### src/rtl/defs.sv
// Shared definitions for the execute-stage ALU: operation encoding, sequencer
// states and the default divider iteration count.
package defs;

    localparam int DIV_ITERS_DEFAULT = 32;

    typedef enum logic [4:0] {
        NO_OP, ADD, SUB, SLL, SRL, SRA, AND, OR, XOR,
        MUL, MULH, MULHSU, MULHU,
        LT, LTU, GE, GEU, EQ, NEQ,
        DIV, DIVU, REM, REMU
    } op_t;

    typedef enum logic {
        IDLE,
        DIVIDING
    } alu_state_t;

    function automatic logic isDivOp(input op_t op);
        return op inside {DIV, DIVU, REM, REMU};
    endfunction

endpackage

### src/rtl/alu_if.sv
// Operand bundle from decode plus the result/valid/busy return path of the ALU.
interface alu_if;
    import defs::*;

    logic        in_noop;
    op_t         in_op;
    logic [31:0] in_src1;
    logic [31:0] in_src2;
    logic        out_valid;
    logic [31:0] out_result;
    logic        busy;

    modport master (
        output in_noop, in_op, in_src1, in_src2,
        input  out_valid, out_result, busy
    );

    modport slave (
        input  in_noop, in_op, in_src1, in_src2,
        output out_valid, out_result, busy
    );

endinterface

### src/rtl/div_unit.sv
// Iterative restoring divider: one quotient bit per cycle on operand magnitudes,
// with the sign fix-up folded into the combinational result on the last step.
module div_unit import defs::*; #(
    parameter int DIV_ITERS = DIV_ITERS_DEFAULT
) (
    input  logic        clk,
    input  logic        rst_n,
    input  logic        start_i,
    input  logic        signed_i,
    input  logic        selRem_i,
    input  logic [31:0] dividend_i,
    input  logic [31:0] divisor_i,
    output logic        done_o,
    output logic [31:0] result_o
);

    localparam int CW = $clog2(DIV_ITERS);

    logic          run_q, run_d;
    logic [CW-1:0] cnt_q, cnt_d;
    logic [31:0]   rem_q, rem_d, quo_q, quo_d, dvsr_q, dvsr_d;
    logic          negQ_q, negQ_d, negR_q, negR_d, selRem_q, selRem_d;
    logic [32:0]   remShift, trial;
    logic          lastIter;
    logic [31:0]   quoFinal, remFinal;

    always_comb begin
        run_d    = run_q;
        cnt_d    = cnt_q;
        rem_d    = rem_q;
        quo_d    = quo_q;
        dvsr_d   = dvsr_q;
        negQ_d   = negQ_q;
        negR_d   = negR_q;
        selRem_d = selRem_q;
        remShift = {rem_q, quo_q[31]};
        trial    = remShift - {1'b0, dvsr_q};
        lastIter = run_q && (cnt_q == CW'(DIV_ITERS - 1));
        if (start_i) begin
            run_d    = 1'b1;
            cnt_d    = '0;
            rem_d    = '0;
            quo_d    = (signed_i && dividend_i[31]) ? -dividend_i : dividend_i;
            dvsr_d   = (signed_i && divisor_i[31]) ? -divisor_i : divisor_i;
            negQ_d   = signed_i & (dividend_i[31] ^ divisor_i[31]);
            negR_d   = signed_i & dividend_i[31];
            selRem_d = selRem_i;
        end else if (run_q) begin
            // A borrow out of the trial subtraction means restore (keep the shifted value)
            rem_d = trial[32] ? remShift[31:0] : trial[31:0];
            quo_d = {quo_q[30:0], ~trial[32]};
            cnt_d = cnt_q + CW'(1);
            run_d = !lastIter;
        end
    end

    always_ff @(posedge clk or negedge rst_n) begin
        if (!rst_n) begin
            run_q    <= 1'b0;
            cnt_q    <= '0;
            rem_q    <= '0;
            quo_q    <= '0;
            dvsr_q   <= '0;
            negQ_q   <= 1'b0;
            negR_q   <= 1'b0;
            selRem_q <= 1'b0;
        end else begin
            run_q    <= run_d;
            cnt_q    <= cnt_d;
            rem_q    <= rem_d;
            quo_q    <= quo_d;
            dvsr_q   <= dvsr_d;
            negQ_q   <= negQ_d;
            negR_q   <= negR_d;
            selRem_q <= selRem_d;
        end
    end

    assign quoFinal = negQ_q ? -quo_d : quo_d;
    assign remFinal = negR_q ? -rem_d : rem_d;
    assign result_o = selRem_q ? remFinal : quoFinal;
    assign done_o   = lastIter;

endmodule

### src/rtl/alu.sv
// Execute-stage ALU: single-cycle arithmetic/logic/compare/multiply datapath plus
// the IDLE/DIVIDING sequencing around the iterative divider.
module alu import defs::*; #(
    parameter int DIV_ITERS = DIV_ITERS_DEFAULT
) (
    input  logic  clk,
    input  logic  rst_n,
    alu_if.slave  bus
);

    alu_state_t         state_q, state_d;
    logic               valid_q, valid_d, busy_q, busy_d;
    logic [31:0]        result_q, result_d, aluRes, divResult;
    logic               accept, divSigned, divRem, divByZero, divOverflow, divStart, divDone;
    logic [4:0]         shamt;
    logic signed [32:0] mulA, mulB;
    logic signed [65:0] prod;
    logic               unusedProdTop;

    assign accept      = (state_q == IDLE) && !bus.in_noop && (bus.in_op != NO_OP);
    assign divSigned   = bus.in_op inside {DIV, REM};
    assign divRem      = bus.in_op inside {REM, REMU};
    assign divByZero   = (bus.in_src2 == 32'd0);
    assign divOverflow = divSigned && (bus.in_src1 == 32'h8000_0000) && (bus.in_src2 == 32'hFFFF_FFFF);
    assign divStart    = accept && isDivOp(bus.in_op) && !divByZero && !divOverflow;

    // One 33x33 signed multiplier serves all four multiply flavours via operand extension
    assign shamt         = bus.in_src2[4:0];
    assign mulA          = {(bus.in_op inside {MULH, MULHSU}) & bus.in_src1[31], bus.in_src1};
    assign mulB          = {(bus.in_op == MULH) & bus.in_src2[31], bus.in_src2};
    assign prod          = 66'(mulA) * 66'(mulB);
    assign unusedProdTop = ^prod[65:64];

    always_comb begin
        aluRes = 32'd0;
        case (bus.in_op)
            ADD:    aluRes = bus.in_src1 + bus.in_src2;
            SUB:    aluRes = bus.in_src1 - bus.in_src2;
            SLL:    aluRes = bus.in_src1 << shamt;
            SRL:    aluRes = bus.in_src1 >> shamt;
            SRA:    aluRes = $signed(bus.in_src1) >>> shamt;
            AND:    aluRes = bus.in_src1 & bus.in_src2;
            OR:     aluRes = bus.in_src1 | bus.in_src2;
            XOR:    aluRes = bus.in_src1 ^ bus.in_src2;
            MUL:    aluRes = prod[31:0];
            MULH, MULHSU, MULHU: aluRes = prod[63:32];
            LT:     aluRes = {31'd0, $signed(bus.in_src1) < $signed(bus.in_src2)};
            LTU:    aluRes = {31'd0, bus.in_src1 < bus.in_src2};
            GE:     aluRes = {31'd0, $signed(bus.in_src1) >= $signed(bus.in_src2)};
            GEU:    aluRes = {31'd0, bus.in_src1 >= bus.in_src2};
            EQ:     aluRes = {31'd0, bus.in_src1 == bus.in_src2};
            NEQ:    aluRes = {31'd0, bus.in_src1 != bus.in_src2};
            DIV, DIVU: aluRes = divByZero ? 32'hFFFF_FFFF : 32'h8000_0000;
            REM, REMU: aluRes = divByZero ? bus.in_src1 : 32'd0;
            default: aluRes = 32'd0;
        endcase
    end

    div_unit #(.DIV_ITERS(DIV_ITERS)) u_div (
        .clk        (clk),
        .rst_n      (rst_n),
        .start_i    (divStart),
        .signed_i   (divSigned),
        .selRem_i   (divRem),
        .dividend_i (bus.in_src1),
        .divisor_i  (bus.in_src2),
        .done_o     (divDone),
        .result_o   (divResult)
    );

    always_ff @(posedge clk or negedge rst_n) begin
        if (!rst_n) begin
            state_q  <= IDLE;
            valid_q  <= 1'b0;
            result_q <= 32'd0;
            busy_q   <= 1'b0;
        end else begin
            state_q  <= state_d;
            valid_q  <= valid_d;
            result_q <= result_d;
            busy_q   <= busy_d;
        end
    end

    always_comb begin
        state_d = state_q;
        case (state_q)
            IDLE:     if (divStart) state_d = DIVIDING;
            DIVIDING: if (divDone)  state_d = IDLE;
            default:  state_d = IDLE;
        endcase
    end

    // Inputs are ignored while dividing, including on the completing edge
    always_comb begin
        valid_d  = 1'b0;
        result_d = 32'd0;
        busy_d   = 1'b0;
        case (state_q)
            IDLE: begin
                if (divStart) begin
                    busy_d = 1'b1;
                end else if (accept) begin
                    valid_d  = 1'b1;
                    result_d = aluRes;
                end
            end
            DIVIDING: begin
                if (divDone) begin
                    valid_d  = 1'b1;
                    result_d = divResult;
                end else begin
                    busy_d = 1'b1;
                end
            end
            default: ;
        endcase
    end

    assign bus.out_valid  = valid_q;
    assign bus.out_result = result_q;
    assign bus.busy       = busy_q;

endmodule

### src/flat_wrapper.sv
// flat-port wrapper written by rule: the top's interface ports become plain ports
module alu_flat import defs::*;
#(
    parameter int DIV_ITERS = DIV_ITERS_DEFAULT
)
  (clk, rst_n, bus_in_noop, bus_in_op, bus_in_src1, bus_in_src2, bus_out_valid, bus_out_result, bus_busy);
  alu_if bus_i ();
  input  logic clk;
  input  logic rst_n;
  input wire logic [$bits(bus_i.in_noop)-1:0] bus_in_noop;
  input wire logic [$bits(bus_i.in_op)-1:0] bus_in_op;
  input wire logic [$bits(bus_i.in_src1)-1:0] bus_in_src1;
  input wire logic [$bits(bus_i.in_src2)-1:0] bus_in_src2;
  output wire logic [$bits(bus_i.out_valid)-1:0] bus_out_valid;
  output wire logic [$bits(bus_i.out_result)-1:0] bus_out_result;
  output wire logic [$bits(bus_i.busy)-1:0] bus_busy;
  assign bus_i.in_noop = bus_in_noop;
  assign bus_i.in_op = bus_in_op;
  assign bus_i.in_src1 = bus_in_src1;
  assign bus_i.in_src2 = bus_in_src2;
  assign bus_out_valid = bus_i.out_valid;
  assign bus_out_result = bus_i.out_result;
  assign bus_busy = bus_i.busy;
  alu #(.DIV_ITERS(DIV_ITERS)) u_core (.clk(clk), .rst_n(rst_n), .bus(bus_i));
endmodule
### config.mk
export PLATFORM = ihp-sg13g2
export DESIGN_NAME = alu_flat
export DESIGN_NICKNAME = d
export VERILOG_FILES = /design/src/rtl/defs.sv /design/src/rtl/alu_if.sv /design/src/rtl/div_unit.sv /design/src/rtl/alu.sv /design/src/flat_wrapper.sv
export SDC_FILE = /design/constraint.sdc
export NUM_CORES = 2
export LEC_CHECK = 0
export ABC_AREA = 1
export BUFFER_PORTS_ARGS = -buffer_cell sg13g2_buf_2
export CAP_MARGIN = 25
export CORE_MARGIN = 20
export CORE_UTILIZATION = 62
export CTS_CLUSTER_SIZE = 4
export DETAILED_ROUTE_END_ITERATION = 10
export HOLD_SLACK_MARGIN = 0.03
export PLACE_DENSITY = 0.81
export SYNTH_ARGS = -nofsm -noshare
export SYNTH_HDL_FRONTEND = slang
export SYNTH_HIERARCHICAL = 1
export SYNTH_SLANG_ARGS = --single-unit
export TNS_END_PERCENT = 50
### constraint.sdc
create_clock -name clk -period 4.6 [get_ports clk]
set_input_delay 0.23 -clock clk [delete_from_list [all_inputs] [get_ports clk]]
set_output_delay 0.23 -clock clk [all_outputs]
set_load 0.02 [all_outputs]
==> reports/metrics.yaml <==
run_status:
  status: "complete, but fails checks"
  failed_checks: "fanout limit, setup timing"
timing:
  drv_slew: 0
  finalSetupViolations: 34
  drv_fanout: 1
  rsz0062_at_grt: "true"
  layout_setup_ws_ns: -2.44
  hold_ws_ns: 0.317
  fin_crit_sh_pct: 153
  fmax_ghz: 0.142
  maxSlewHeadroom_pct: 72.5
  hold_viol_final: 0
  worstMarginPinSlew_ns: 0.689
  finalCriticalPeriod_ns: 7.04
  finClkSkew_ns: 0.0347
synth:
  synth_cell_types: 37
  syn_area_um2: 110000
  synth.mux.area_fraction_pct: 0.462
  synth_common_cells: "nand2_1 (1921), xor2_1 (1299), inv_1 (1157)"
  synth_flop_cell: "dfrbpq_1"
  synth_comb_area_leader: "simple AND/OR/NAND/NOR gates"
  yosysWarningCount: 5
  synth_area_leader_cell: "xor2_1"
  synth_most_common_cell: "nand2_1"
  synth_compound_area_share_pct: 18.3
  ys_seq_area_share_pct: 6.20
  synth.avg_cell_area_um2: 10.2
  synth-simple-area-share_pct: 34.0
  syn_nets: 10857
  synth_area_leaders: "xor2_1 (17%), nand2_1 (13%), xnor2_1 (12%), a21oi_1 (7.9%), nor2_1 (7.1%)"
  yosysTopAreaCellShare_pct: 17.2
  synth-seq-cells: 139
  synth_xor_area_share_pct: 29.7
  syn_inst: 10785
drt:
  dr_wl_metal4_um: 179000
  dr.max_layer_used: "Metal5"
  ant_nets: 0
  wl_per_cell_um: 35.5
  wl_metal3_um: 162000
  wl_um: 536000
  metal2Wirelength_um: 173000
  firstDrtPassIters: 11
  drc: 0
  drt_iter0_markers: 19723
  vias_per_cell: 7.55
  via_count: 114037
floorplanning:
  row_count: 110
  dieArea_um2: 212000
  initial_core_util_pct: 62.8
  core_area_um2: 175000
  die_h_um: 461
  tap-cell-count: 0
  num_io_pins: 106
  die_w_um: 461
hold_path:
  hold_class: "reg -> reg"
worst_setup_path:
  critPathLaunchType: "input pin"
  cpPeakStageDelay_ns: 0.37
  crit_top_cell: "buf_1"
  cp.required_ns: 4.72
  end_kind: "flip-flop"
  crit_arrival_ns: 7.16
  cp_max_fo: 7
  criticalPathCategory: "in -> reg"
  crit_slowest_cell: "nand3b_1"
clocking:
  clock_latency_ns: 0.33
  cts_tree: "done"
  cts.clk_slew.worst_paths_ns: 0.02
  hold_buffers: 0
  htree_levels: 5
  cts-buffers-inserted: 49
  cts_num_sinks: 139
  clockRootBuffer: "buf_16"
  clk_path_buf_depth: 3
finish:
  drive_gt1_share_pct: 6.91
  multi_input_area_um2: 91200
  area_delta_synth_final_pct: 32.8
  num-nets-final: 15169
  ff_latch_area_um2: 6810
  fillers: 5296
global_route:
  grt_pass1_vias: 91639
  grt_pass1_wl_um: 686000
  grt_max_degree: 17
  grt_overflow: 0
  track_usage_pct: 27.3
  antenna_found_initial: 2
flow_run:
  cap_violations: 0
place:
  dp_hpwl_um: 337000
  gp_congestion: 0.779
  port_buffers: 105
## metal layers
metal,vias up,GRT usage [%]
Metal5,-,0.786
Metal4,4449,18.0
Metal3,19562,32.6
Metal2,47396,62.4
Metal1,42630,-
## final timing paths
kind	cells past startpoint	slack (ns)	start	endpoint
max	60	-2.44	bus_in_src2[10]	u_core/bus.out_result[12]
min	2	0.32	u_core/u_div/dvsr_q[31]	u_core/u_div/dvsr_q[31]
max reg2reg	45	-1.54	u_core/u_div/quo_q[31]	u_core/bus.out_result[28]
min reg2reg	2	0.32	u_core/u_div/dvsr_q[31]	u_core/u_div/dvsr_q[31]
max in group asynchronous	5	3.19	rst_n	u_core/u_div/quo_q[24]
min in group asynchronous	2	0.42	rst_n	u_core/u_div/rem_q[10]
## critical path, delay by kind of cell
family	cells	cell delay (ns)
AOI/OAI and AO/OA	1	0.13
buffers and inverters	38	3.70
and+or+nand+nor	18	2.42
xor gates and xnor gates	3	0.63
## what timing repair did
action	in CTS	in global routing
endpoints found under the setup margin	32	36
gates resized for setup	108	128
setup buffers	335	191
pin swaps	161	215
## per-stage QoR
step | utilization (%) | std cells | TNS, ns | worst slack [ns] | cell area (µm²)
floorplan | - | 10785 | -0.745 | -0.210 | 110000
global placement | 79.4 | 14567 | -13.73 | -0.726 | 139000
detailed placement | 79.4 | 14567 | -27.78 | -1.17 | 139000
CTS | 82.4 | 14960 | -13.66 | -0.679 | 144000
global route | 83.4 | 15108 | -60.37 | -2.20 | 146000
finish | 83.4 | 15109 | -66.04 | -2.44 | 146000
## layout by cell type, fill, tap and decap left out, types with 42 or more instances in the layout
master / Yosys / final
buf_1: 265 / 4222
nand2_1: 1921 / 1845
xor2_1: 1299 / 1299
inv_1: 1157 / 1157
nor2_1: 1069 / 1049
xnor2_1: 946 / 946
a21oi_1: 951 / 922
o21ai_1: 543 / 543
nand3_1: 351 / 351
buf_2: 161 / 349
and2_1: 320 / 320
a21o_1: 314 / 314
nand2b_1: 310 / 307
nand2_2: 179 / 255
nor2b_1: 195 / 192
a22oi_1: 159 / 159
dfrbpq_1: 139 / 139
buf_8: 60 / 138
buf_4: 43 / 74
buf_16: 11 / 67
nand4_1: 62 / 62
nor3_1: 63 / 55
a221oi_1: 47 / 47
nand3b_1: 46 / 46
a21oi_2: 13 / 42
## cells by family (layout without fill, tap and decap cells)
family	count (synthesis)	after routing
multiplexers	28	28
other	0	3
buffers and inverters	1730	6051
flip-flops	139	139
XOR/XNOR	2245	2245
AND/OR/NAND/NOR	4616	4616
AO/OA/AOI/OAI	2027	2027
## layout make-up
cell class	count	share of cell area, %
antenna	3	0.0112
clock buffer	49	1.52
clock inverter	11	0.0411
inverter	1190	4.53
multi-input combinational	8916	62.5
sequential	139	4.67
timing repair buffer	4801	26.7
## state kept, by name, summed over array words and instances, names as in the netlist
signal / flops
u_core/bus.out_valid: 1
u_core/u_div/run_q: 1
u_core/u_div/negQ_q: 1
u_core/u_div/cnt_q: 5
u_core/bus.out_result: 32
u_core/u_div/selRem_q: 1
u_core/u_div/quo_q: 32
u_core/bus.busy: 1
u_core/u_div/dvsr_q: 32
u_core/u_div/negR_q: 1
u_core/u_div/rem_q: 32
Power is not shown: default switching activity piles up to over one toggle a cycle in this logic, so the estimate is an artifact.
